File: config.mk
export PLATFORM = asap7
export DESIGN_NAME = mem_loader_flat
export DESIGN_NICKNAME = d
export VERILOG_FILES = /design/src/rtl/mem_loader_if.sv /design/src/rtl/mem_loader.sv /design/src/flat_wrapper.sv
export SDC_FILE = /design/constraint.sdc
export NUM_CORES = 1
export LEC_CHECK = 0
export ABC_AREA = 0
export BUFFER_PORTS_ARGS = -buffer_cell BUFx3_ASAP7_75t_R
export CAP_MARGIN = 20
export CELL_PAD_IN_SITES_DETAIL_PLACEMENT = 2
export CELL_PAD_IN_SITES_GLOBAL_PLACEMENT = 2
export CORE_ASPECT_RATIO = 0.75
export CORE_MARGIN = 0.75
export CORE_UTILIZATION = 40
export CORNER = WC
export DETAILED_ROUTE_END_ITERATION = 7
export PLACE_DENSITY = 0.88
export SETUP_SLACK_MARGIN = 50.0
export SLEW_MARGIN = 20
export SYNTH_ARGS = -nofsm -noshare
export SYNTH_HDL_FRONTEND = slang
export SYNTH_SLANG_ARGS = --single-unit
File: constraint.sdc
# times in ps, capacitances in fF
create_clock -name clk -period 700 [get_ports clk]
set_input_delay 105 -clock clk [delete_from_list [all_inputs] [get_ports clk]]
set_output_delay 105 -clock clk [all_outputs]
set_load 5 [all_outputs]
File: src/rtl/mem_loader_if.sv
// Byte-stream input and memory write-port bundle for the boot loader.
interface mem_loader_if #(
   parameter int unsigned BUS_WIDTH = 32
);
   logic [7:0]           in_data;
   logic                 in_valid;
   logic                 in_ready;
   logic                 mem_we;
   logic [BUS_WIDTH-1:0] mem_a;
   logic [BUS_WIDTH-1:0] mem_wd;

   // Stream source / memory side
   modport master (
      output in_data, in_valid,
      input  in_ready, mem_we, mem_a, mem_wd
   );

   // Loader side
   modport slave (
      input  in_data, in_valid,
      output in_ready, mem_we, mem_a, mem_wd
   );
endinterface

File: src/rtl/mem_loader.sv
// Boot-time program loader: takes a length-prefixed byte stream and writes
// little-endian 32-bit words into memory at consecutive word addresses.
module mem_loader #(
   parameter int unsigned BUS_WIDTH = 32,
   parameter logic [31:0] ADDR_BASE = 32'h0000_0000,
   parameter int unsigned MAX_WORDS = 16384
) (
   input  logic             clk,
   input  logic             rst_n,
   input  logic             start,
   mem_loader_if.slave      bus,
   output logic             busy,
   output logic             done,
   output logic             error,
   output logic [15:0]      words_written
);
   localparam int unsigned WORD_W = 32;
   localparam int unsigned IDX_W  = 16;

   typedef enum logic [2:0] {
      IDLE,
      LEN,
      DATA,
      WRITE,
      DONE,
      ERR
   } state_t;

   state_t              state;
   logic [1:0]          byte_cnt;
   logic [23:0]         asm_q;
   logic [WORD_W-1:0]   len_q;
   logic [IDX_W-1:0]    idx;
   logic                hs_c;
   logic [WORD_W-1:0]   word_c;

   // Byte transfer qualifier and the word completed by the current byte
   assign hs_c   = bus.in_valid && bus.in_ready;
   assign word_c = {bus.in_data, asm_q};

   // Loader FSM with all outputs registered
   always_ff @(posedge clk or negedge rst_n) begin
      if (!rst_n) begin
         state         <= IDLE;
         byte_cnt      <= 2'd0;
         asm_q         <= 24'd0;
         len_q         <= 32'd0;
         idx           <= 16'd0;
         bus.in_ready  <= 1'b0;
         bus.mem_we    <= 1'b0;
         bus.mem_a     <= BUS_WIDTH'(ADDR_BASE);
         bus.mem_wd    <= '0;
         busy          <= 1'b0;
         done          <= 1'b0;
         error         <= 1'b0;
         words_written <= 16'd0;
      end else begin
         case (state)
            IDLE, DONE, ERR: begin
               if (start) begin
                  state         <= LEN;
                  byte_cnt      <= 2'd0;
                  idx           <= 16'd0;
                  words_written <= 16'd0;
                  bus.in_ready  <= 1'b1;
                  busy          <= 1'b1;
                  done          <= 1'b0;
                  error         <= 1'b0;
               end
            end
            LEN: begin
               if (hs_c) begin
                  asm_q    <= word_c[31:8];
                  byte_cnt <= byte_cnt + 2'd1;
                  if (byte_cnt == 2'd3) begin
                     len_q <= word_c;
                     if (word_c == 32'd0) begin
                        state        <= DONE;
                        bus.in_ready <= 1'b0;
                        busy         <= 1'b0;
                        done         <= 1'b1;
                     end else if (word_c > 32'(MAX_WORDS)) begin
                        state        <= ERR;
                        bus.in_ready <= 1'b0;
                        busy         <= 1'b0;
                        error        <= 1'b1;
                     end else begin
                        state <= DATA;
                     end
                  end
               end
            end
            DATA: begin
               if (hs_c) begin
                  asm_q    <= word_c[31:8];
                  byte_cnt <= byte_cnt + 2'd1;
                  if (byte_cnt == 2'd3) begin
                     state        <= WRITE;
                     bus.in_ready <= 1'b0;
                     bus.mem_we   <= 1'b1;
                     bus.mem_a    <= BUS_WIDTH'(ADDR_BASE + 32'({idx, 2'b00}));
                     bus.mem_wd   <= BUS_WIDTH'(word_c);
                  end
               end
            end
            WRITE: begin
               bus.mem_we    <= 1'b0;
               idx           <= idx + 16'd1;
               words_written <= words_written + 16'd1;
               if (32'(idx) + 32'd1 == len_q) begin
                  state <= DONE;
                  busy  <= 1'b0;
                  done  <= 1'b1;
               end else begin
                  state        <= DATA;
                  bus.in_ready <= 1'b1;
               end
            end
            default: begin
               state        <= IDLE;
               bus.in_ready <= 1'b0;
               bus.mem_we   <= 1'b0;
               busy         <= 1'b0;
            end
         endcase
      end
   end
endmodule

File: src/flat_wrapper.sv
// flat-port wrapper written by rule: the top's interface ports become plain ports
module mem_loader_flat 
#(
   parameter int unsigned BUS_WIDTH = 32,
   parameter logic [31:0] ADDR_BASE = 32'h0000_0000,
   parameter int unsigned MAX_WORDS = 16384
)
  (clk, rst_n, start, busy, done, error, words_written, bus_in_data, bus_in_valid, bus_in_ready, bus_mem_we, bus_mem_a, bus_mem_wd);
  mem_loader_if #(.BUS_WIDTH(BUS_WIDTH)) bus_i ();
  input  logic clk;
  input  logic rst_n;
  input  logic start;
  output logic busy;
  output logic done;
  output logic error;
  output logic [15:0] words_written;
  input wire logic [$bits(bus_i.in_data)-1:0] bus_in_data;
  input wire logic [$bits(bus_i.in_valid)-1:0] bus_in_valid;
  output wire logic [$bits(bus_i.in_ready)-1:0] bus_in_ready;
  output wire logic [$bits(bus_i.mem_we)-1:0] bus_mem_we;
  output wire logic [$bits(bus_i.mem_a)-1:0] bus_mem_a;
  output wire logic [$bits(bus_i.mem_wd)-1:0] bus_mem_wd;
  assign bus_i.in_data = bus_in_data;
  assign bus_i.in_valid = bus_in_valid;
  assign bus_in_ready = bus_i.in_ready;
  assign bus_mem_we = bus_i.mem_we;
  assign bus_mem_a = bus_i.mem_a;
  assign bus_mem_wd = bus_i.mem_wd;
  mem_loader #(.BUS_WIDTH(BUS_WIDTH), .ADDR_BASE(ADDR_BASE), .MAX_WORDS(MAX_WORDS)) u_core (.clk(clk), .rst_n(rst_n), .start(start), .bus(bus_i), .busy(busy), .done(done), .error(error), .words_written(words_written));
endmodule
# Word-level counts from Yosys, hierarchy flattened
# Cells that the tools add are included.
# W data, S select, Z words.
[classes] n_reduce_logical=21 n_eq_ne=19 add_sub_neg=4 n_mux=40 n_lt_le_gt_ge=1 n_bitwise=2
[op_table] cell="$pmux W16 S2" count=2
[op_table] cell="$add A16 B1 Y16 const B" count=2
[op_table] cell="$eq A32 B32 Y1" count=1
[op_table] cell="$gt A32 B15 Y1 const B" count=1
[op_table] cell="$logic_not A32 Y1" count=1
[op_table] cell="$mux W3" count=8
[op_table] cell="$mux W1" count=20
[op_table] cell="$reduce_and A6 Y1" count=3
[op_table] cell="$add A16 B1 Y17 const B" count=1
[op_table] cell="$mux W16" count=1
[op_table] cell="$ne A2 B1 Y1 const B" count=8
[op_table] cell="$pmux W3 S4" count=1
[op_table] cell="$reduce_and A3 Y1" count=4
[op_table] cell="$pmux W1 S4" count=2
[op_table] cell="$reduce_and A7 Y1" count=1
[op_table] cell="$eq A3 B2 Y1 const B" count=2
[op_table] cell="$eq A3 B3 Y1 const B" count=2
[op_table] cell="$ne A2 B2 Y1 const B" count=3
[op_table] cell="$reduce_bool A2 Y1" count=3
[op_table] cell="$reduce_and A5 Y1" count=1
[op_table] cell="$mux W2" count=2
[op_table] cell="$pmux W1 S2" count=2
[op_table] cell="$pmux W2 S2" count=1
[op_table] cell="$reduce_and A2 Y1" count=2
[op_table] cell="12 further kinds" count=13
[word_totals] output_inout_bits=85 reg_bits=146 inputBits=12 word_cells=100

# Depth between registers and ports, before layout
# Gate-level depths: netlist (run 1).
[logic_depth] word_depth=6 depth_mapped=9 depth_no_buf=7

# Worst setup path after synthesis (run 1)
# Ideal clock, no wire load.
[synth_path] path_kind="register -> register" from="reg u_core.idx[3]" to="reg u_core.bus.in_ready (netlist name)" t_arrival_ps=515.5 required_ps=665.3 synth_period_minus_slack_ps=550.2 n_path_buf=1 setup_slack_ps=149.8 stages_incl_launch_ff=9 setup_time_ps=34.7 cell_sequence="DFFASRHQNx1 OR5x1 BUFx3 OR3x1 OR3x1 OR3x1 AND5x1 NAND2x1 AO21x1"
[synth_between] elab_chain_cells=4
[synth_rtl] item="start: declaration" line_no="mem_loader.sv:33" rtl="logic [IDX_W-1:0] idx;"
[synth_rtl] item="start signal: assignment" line_no="mem_loader.sv:108" rtl="idx <= idx + 16'd1;"
[synth_rtl] item="$add A16 B1 Y17" line_no="mem_loader.sv:110" rtl="if (32'(idx) + 32'd1 == len_q) begin"
[synth_rtl] item="$eq A32 B32 Y1" line_no="mem_loader.sv:110"
[synth_rtl] item="$ne A2 B2 Y1 (no source line)"
[synth_rtl] item="$reduce_and A7 Y1 (no source line)"
# Every way passes these cells.
# A chain may end at the register's enable or synchronous reset.

# Worst setup path in the final report (run 1)
[layout_path] from="reg u_core.idx[4]" to="reg u_core.done"
[layout_between] elab_chain_cells=4
[layout_rtl] item="$add A16 B1 Y17" line_no="mem_loader.sv:110"
[layout_rtl] item="$eq A32 B32 Y1" line_no="mem_loader.sv:110"
[layout_rtl] item="$ne A2 B1 Y1 (no source line)"
[layout_rtl] item="$reduce_and A6 Y1 (no source line)"
[layout_rtl] item="end signal: assignment" line_no="mem_loader.sv:67" rtl="done <= 1'b0;"
[layout_rtl] item="end signal: assignment" line_no="mem_loader.sv:81" rtl="done <= 1'b1;"
[layout_rtl] item="end signal: assignment" line_no="mem_loader.sv:113" rtl="done <= 1'b1;"
[layout_rtl] item="end: declaration" line_no="mem_loader.sv:13" rtl="output logic done,"
# Every way passes these cells.

==> results of run 1 <==
==> how the worst min path moves through the flow <==
stage | start | to | cells past startpoint
floorplan | rst_n | u_core.asm_q[0] | 0
global placement | u_core.len_q[19] | u_core.len_q[19] | 1
detailed placement | u_core.len_q[17] | u_core.len_q[17] | 1
CTS | bus_in_data[5] | u_core.asm_q[21] | 2
global route | bus_in_data[5] | u_core.asm_q[21] | 2
finish | rst_n | u_core.bus.mem_wd[27] | 2
==> Yosys cell counts (all sizes together) <==
cell / instances
DFFASRHQN: 146
INV: 98
AO21: 74
BUF: 66
AOI21: 64
AND3: 52
AND2: 45
OA21: 45
OR3: 30
NAND2: 28
OAI21: 28
NOR2: 22
XNOR2: 17
AND4: 12
OR4: 10
OR2: 7
OR5: 6
XOR2: 5
AO22: 4
AOI22: 4
AND5: 3
AO32: 3
OA211: 3
NAND3: 2
AO211: 1
AO221: 1
AO31: 1
AOI211: 1
NOR3: 1
OA22: 1
TIEHI: 1
TIELO: 1
==> worst reg2reg max path: cells and delay by family, from the launching register on <==
| family | cells | stage delay, ps |
|---|---|---|
| simple gates | 4 | 270 |
| flops | 1 | 119 |
| compound gates | 2 | 71 |
| buf+inv | 1 | 62 |
| xor+xnor | 1 | 42 |
==> metal layers <==
| metal | part of all wire | routed length (um) |
|---|---|---|
| M7 | 0 | 0 |
| M6 | 0 | 0 |
| M5 | 0.015 | 39 |
| M4 | 0.078 | 203 |
| M3 | 0.47 | 1227 |
| M2 | 0.43 | 1124 |
==> registers in the layout, indices dropped and copies added, names as in the netlist <==
register,cells
u_core.busy,1
u_core.bus.mem_we,1
u_core.bus.mem_wd,32
u_core.byte_cnt,2
u_core.error,1
u_core.done,1
u_core.bus.mem_a,16
u_core.idx,16
u_core.asm_q,24
u_core.len_q,32
u_core.words_written,16
u_core.bus.in_ready,1
u_core.state,3
==> through the flow <==
stage | util | power (W)
6_report | 0.4779 | 0.0006998
2_1_floorplan | - | 0.0004636
3_5_place_dp | 0.4595 | 0.0005214
3_3_place_gp | 0.4595 | 0.0005166
4_1_cts | 0.4779 | 0.0007025
5_1_grt | 0.4779 | 0.0007237
==> power by group through the flow <==
| stage | combinational, W | clock, W | sequential (W) |
|---|---|---|---|
| finish | 0.000223 | 0.000181 | 0.000296 |
| global route | 0.000234 | 0.000189 | 0.000300 |
| CTS | 0.000224 | 0.000182 | 0.000296 |
| detailed placement | 0.000222 | 0 | 0.000299 |
| global placement | 0.000219 | 0 | 0.000298 |
| floorplan | 0.000178 | 0 | 0.000286 |
==> what timing repair did <==
item                                   in CTS  in global routing
endpoints found under the hold margin       3                  0
hold buffers                                1                  0
resized for setup                           0                  0
==> cell families after synthesis <==
logic type	Yosys count	share of synthesized area
and+or+nand+nor	218	0.1770
other	2	0.0007767
buffers and inverters	164	0.08142
AOI/OAI and AO/OA	230	0.2180
DFF	146	0.4914
xor gates and xnor gates	22	0.03146
==> layout make-up <==
type,count,area share
tie,162,0.05360
timing repair buffer,106,0.07069
tap,106,0.02338
inverter,98,0.03242
sequential,146,0.4186
clock inverter,7,0.004411
clock buffer,23,0.03363
multi-input combinational,470,0.3633
==> results by group, run 1 <==
Placed design
  • Placed inst area: 127.1 um^2
  • GP Congestion: 0.5467
  • Post-Place Setup Slack: 111.2 ps
  • Post-Place Cells: 1,087
  • PortBufs: 80
  • Placed wire-length estimate: 1.850 mm

Die
  • Die height: 16.03 um
  • IO Count: 97
  • Die Width: 20.88 um
  • Die footprint: 334.7 um^2
  • Core Region: 276.6 um^2
  • Row count: 53
  • Starting Density: 0.4071

Timing
  • Setup TNS: 0 ps
  • Setup ws final: 101.5 ps
  • Hold WS: 4.250 ps
  • Final hold viol count: 0
  • Worst slew pin tran: 247.9 ps
  • Finish-stage setup viols: 0
  • Period utilization: 0.8550
  • FMAX: 1.671 GHz
  • Final Slew Violations: 0
  • Rel. slew slack: 0.2253
  • Minimum clock period: 598.5 ps
  • RSZ-0062 raised after global routing: false
  • Worst clock skew: 8.460 ps

Logic synthesis
  • Leading area contributor after synthesis: DFFASRHQNx1
  • Top post-synthesis cells by area: DFFASRHQNx1 (49%), AOI21x1 (6.6%), AO21x1 (5.7%)
  • Synth Instances: 782
  • Top cell type's share of synthesized area: 0.4914
  • Cell area after synthesis: 112.6 um^2
  • Avg Cell Area, Syn: 0.1440 um^2
  • #FFs+latches synth: 146
  • Sequential element share of the synthesized area: 0.4914
  • Netlist cell types: 36
  • Synthesis Warnings: 1

Drt
  • DRC viols: 0
  • ANT nets after route: 0
  • Final WL: 2.594 mm
  • Vias: 8,000
  • First-pass DRT Iterations: 4
  • DR vias/cell: 7.156
  • Drt initial violations: 240
  • DR WL/cell: 2.320 um

Global routing
  • First-pass GRT wire length: 4.087 mm
  • Grt ovf: 0
  • Most Crowded Layer GR: M2
  • GR Util M2: 0.2483
  • GRT Overall Usage: 0.09555
  • Grt M3 use: 0.1772
  • Largest net degree at the start of global routing: 70
  • M4 usage: 0.02865
  • Vias in the first global route: 7,511

Status
  • Status: completed

Layout
  • FF/Latch Area: 55.35 um^2
  • Share of cells above drive strength 1: 0.2589
  • Final nets: 1,013
  • Footprint of the multi-input gates: 48.03 um^2
  • Post-layout instance area: 132.2 um^2
  • Most frequent cells in the layout: DFFASRHQNx1 (146), TIEHIx1 (146), INVx1 (98)
  • Ant. Diodes: 0
  • Filler cell count: 1,781
  • Final cell count without fillers: 1,118
  • Synthesis-to-finish area growth: 17.39%

Critical path
  • Critical Path Source: u_core.idx[4]
  • Critical R2R Launch: u_core.idx[4]
  • Flop2flop setup slack: 102 ps
  • Critical Path RT: 791 ps
  • Critical Path Sink: u_core.done
  • Worst Path Buf+Inv: 1
  • Crit-path cells: OR5x1 > BUFx2 > NOR2x2 > XNOR2x2 > OA211x2 > AND5x1 > AND3x1 > OA22x2
  • Cells on worst reg2reg path: 8
  • Arr. time, crit path: 689 ps
  • Startpoint Class: register
  • Critical path's top delay family: simple AND/OR/NAND/NOR gates
  • CP endpoint kind: register
  • Crit-path max FO: 8
  • CP max-delay cell: DFFASRHQNx1
  • Worst R2R End: u_core.done
  • Critical Path Stages: 8
  • Critical setup path kind: reg -> reg
  • Crit-path max cell delay: 119 ps

CTS
  • H-tree depth: 4
  • # Post-CTS Setup Buffers: 0
  • Root Driver: BUFx4
  • CTS Buffer Depth: 2
  • CTS tree: done
  • Clk sinks: 146
  • CTS Buf Count: 17
  • Worst-Skew Late Latency: 125 ps
  • Reg clk slew, reported paths: 23 ps

Power
  • Maximum VDD drop: 1.837 mV
  • P_leak: 1468 nW
  • Comb pwr share: 0.319
  • P_sw: 0.0002461 W
  • Sequential fraction of design power: 0.423
  • Sw Ratio: 0.3516
  • Clock power share: 0.259
  • P_int: 0.0004523 W
  • Power per cell area: 5293 nW/um^2

Worst hold path
  • Worst Hold Class: in -> async

Job
  • Maxcap violations: 0
Note: power is estimated with default switching activity, not from simulation.
==> run 2: changes to the inputs <==
--- a/config.mk
+++ b/config.mk
@@ -12,10 +12,12 @@
 export CELL_PAD_IN_SITES_GLOBAL_PLACEMENT = 2
 export CORE_ASPECT_RATIO = 0.75
 export CORE_MARGIN = 0.75
-export CORE_UTILIZATION = 40
+export CORE_UTILIZATION = 41
 export CORNER = WC
+export CTS_BUF_LIST = BUFx2_ASAP7_75t_R BUFx4_ASAP7_75t_R BUFx8_ASAP7_75t_R
+export CTS_CLUSTER_SIZE = 25
 export DETAILED_ROUTE_END_ITERATION = 7
-export PLACE_DENSITY = 0.88
+export PLACE_DENSITY_LB_ADDON = 0.1
 export SETUP_SLACK_MARGIN = 50.0
 export SLEW_MARGIN = 20
 export SYNTH_ARGS = -nofsm -noshare
==> run 2 against run 1 <==
Routed wire length up 2.8%. Global-route usage up 0.57 points. Final area down 0.42%. Non-clock buffer count down 1. Sequential cell count unchanged. Sequential power about the same. Via count down 0.29%. Total power down 4.2%. Core utilization up 1.3 points. Clock power down 17%. Critical path type unchanged. Critical endpoint is now u_core.bus.in_ready.
==> results by group, run 2 (synthesized netlist as in run 1, its figures left out) <==
Die
  • Die footprint: 327.2 um^2 (was 334.7 um^2)
  • Starting Density: 0.4197 (was 0.4071)
  • Die height: 15.85 um (was 16.03 um)
  • Row count: 52 (was 53)
  • Die Width: 20.64 um (was 20.88 um)
  • Core Region: 268.4 um^2 (was 276.6 um^2)
  • IO Count: 97 (unchanged)

CTS
  • Worst-Skew Late Latency: 119 ps (was 125 ps)
  • CTS Buf Count: 17 (unchanged)
  • Cts hold-fix bufs: 0 (was 1)
  • Clk sinks: 146 (unchanged)
  • CTS tree: done (unchanged)
  • # Post-CTS Setup Buffers: 0 (unchanged)
  • H-tree depth: 4 (unchanged)
  • Reg clk slew, reported paths: 26 ps (was 23 ps)
  • Cts repair resizes: 0 (unchanged)
  • Root Driver: BUFx4 (unchanged)
  • CTS Buffer Depth: 2 (unchanged)

Critical path
  • Worst Path Buf+Inv: 1 (unchanged)
  • Critical path's top delay family: simple AND/OR/NAND/NOR gates (unchanged)
  • Crit-path max cell delay: 130 ps (was 119 ps)
  • Critical setup path kind: reg -> reg (unchanged)
  • Arr. time, crit path: 721 ps (was 689 ps)
  • CP endpoint kind: register (unchanged)
  • CP max-delay cell: OR5x1 (was DFFASRHQNx1)
  • Crit-path max FO: 10 (was 8)
  • Startpoint Class: register (unchanged)
  • Critical Path RT: 784 ps (was 791 ps)
  • Crit-path cells: OR5x1 > BUFx2 > NOR2x2 > XNOR2x2 > OA211x2 > AND5x1 > NAND2x1 > AO21x1 (was OR5x1 > BUFx2 > NOR2x2 > XNOR2x2 > OA211x2 > AND5x1 > AND3x1 > OA22x2)

Timing
  • Worst clock skew: 8.779 ps (was 8.460 ps)
  • Final Slew Violations: 0 (unchanged)
  • RSZ-0062 raised after global routing: false (unchanged)
  • Minimum clock period: 637.5 ps (was 598.5 ps)
  • Finish-stage setup viols: 0 (unchanged)
  • Period utilization: 0.9107 (was 0.8550)
  • Setup TNS: 0 ps (unchanged)
  • Final hold viol count: 0 (unchanged)
  • FMAX: 1.569 GHz (was 1.671 GHz)
  • Worst slew pin tran: 208.1 ps (was 247.9 ps)
  • Rel. slew slack: 0.3495 (was 0.2253)

Layout
  • Top Registers: u_core.bus.mem_wd x32, u_core.len_q x32, u_core.asm_q x24 (unchanged)
  • Share of cells above drive strength 1: 0.2596 (was 0.2589)
  • Fin util: 0.4905 (was 0.4779)
  • Final nets: 1,012 (was 1,013)
  • Ant. Diodes: 0 (unchanged)
  • Most frequent cells in the layout: DFFASRHQNx1 (146), TIEHIx1 (146), INVx1 (98) (unchanged)
  • Synthesis-to-finish area growth: 16.89% (was 17.39%)

Global routing
  • Largest net degree at the start of global routing: 91 (was 70)
  • Vias in the first global route: 7,728 (was 7,511)
  • First-pass GRT wire length: 4.177 mm (was 4.087 mm)
  • GRT Overall Usage: 0.1012 (was 0.09555)
  • Grt ovf: 0 (unchanged)

Drt
  • DR WL/cell: 2.387 um (was 2.320 um)
  • Final WL: 2.666 mm (was 2.594 mm)
  • ANT nets after route: 0 (unchanged)
  • Vias: 7,977 (was 8,000)
  • Drt initial violations: 197 (was 240)
  • First-pass DRT Iterations: 3 (was 4)
  • DRC viols: 0 (unchanged)
  • DR vias/cell: 7.141 (was 7.156)

Placed design
  • Placed wire-length estimate: 1.911 mm (was 1.850 mm)
  • GP Congestion: 0.5405 (was 0.5467)
  • PortBufs: 80 (unchanged)

Status
  • Status: completed (unchanged)

Power
  • Maximum VDD drop: 1.527 mV (was 1.837 mV)
  • Power per cell area: 5095 nW/um^2 (was 5293 nW/um^2)
  • P_leak: 1445 nW (was 1468 nW)

Job
  • Maxcap violations: 0 (unchanged)

Worst hold path
  • Worst Hold Class: in -> reg (was in -> async)
-- run 2: path summary, 6_finish.rpt --
path	from	endpoint	slack, ps	cells after the start
setup / recovery	u_core.idx[4]	u_core.bus.in_ready	62	8
hold / removal	bus_in_data[7]	u_core.len_q[31]	20	2
setup reg to reg	u_core.idx[4]	u_core.bus.in_ready	62	8
hold reg to reg	u_core.bus.mem_wd[6]	u_core.bus.mem_wd[6]	83	1
max in group asynchronous	rst_n	u_core.bus.mem_wd[14]	490	5
min in group asynchronous	rst_n	u_core.byte_cnt[1]	31	3
-- run 2: through the flow --
stage          cells  power (W)  setup WS, ps  area [um^2]  hold slack (ps)
6_report        1117  0.0006708         62.49        131.7            19.72
4_1_cts         1113  0.0006728         74.67        130.8            15.44
5_1_grt         1117  0.0006957         54.87        131.7            9.111
2_1_floorplan    942  0.0004636         149.8        119.6            76.75
3_3_place_gp    1081  0.0005166         96.84        126.5            82.89
3_5_place_dp    1081  0.0005216         83.47        126.5            85.13
-- run 2: metal layers --
layer	share of wire	wire length, um	vias up	GRT usage
M5	0.018	48	0	0.01931
M2	0.44	1171	4674	0.2526
M3	0.47	1256	377	0.1944
M4	0.071	190	54	0.03017
M7	0	0	-	0
M1	-	-	2872	-
M6	0	0	0	0
-- run 2: area by class of cell --
type | instances | area [um^2]
multi-input combinational | 470 | 48.03
inverter | 98 | 4.287
tap | 104 | 3.033
clock inverter | 9 | 0.6853
sequential | 146 | 55.35
timing repair buffer | 105 | 9.652
clock buffer | 23 | 3.543
fill | 1734 | 136.7
tie | 162 | 7.086
-- run 2: power by group --
group	internal (W)	total, W	switching [W]
combinational	0.000107	0.000225	0.000117
sequential	0.000240	0.000295	0.0000540
clock	0.0000784	0.000151	0.0000728
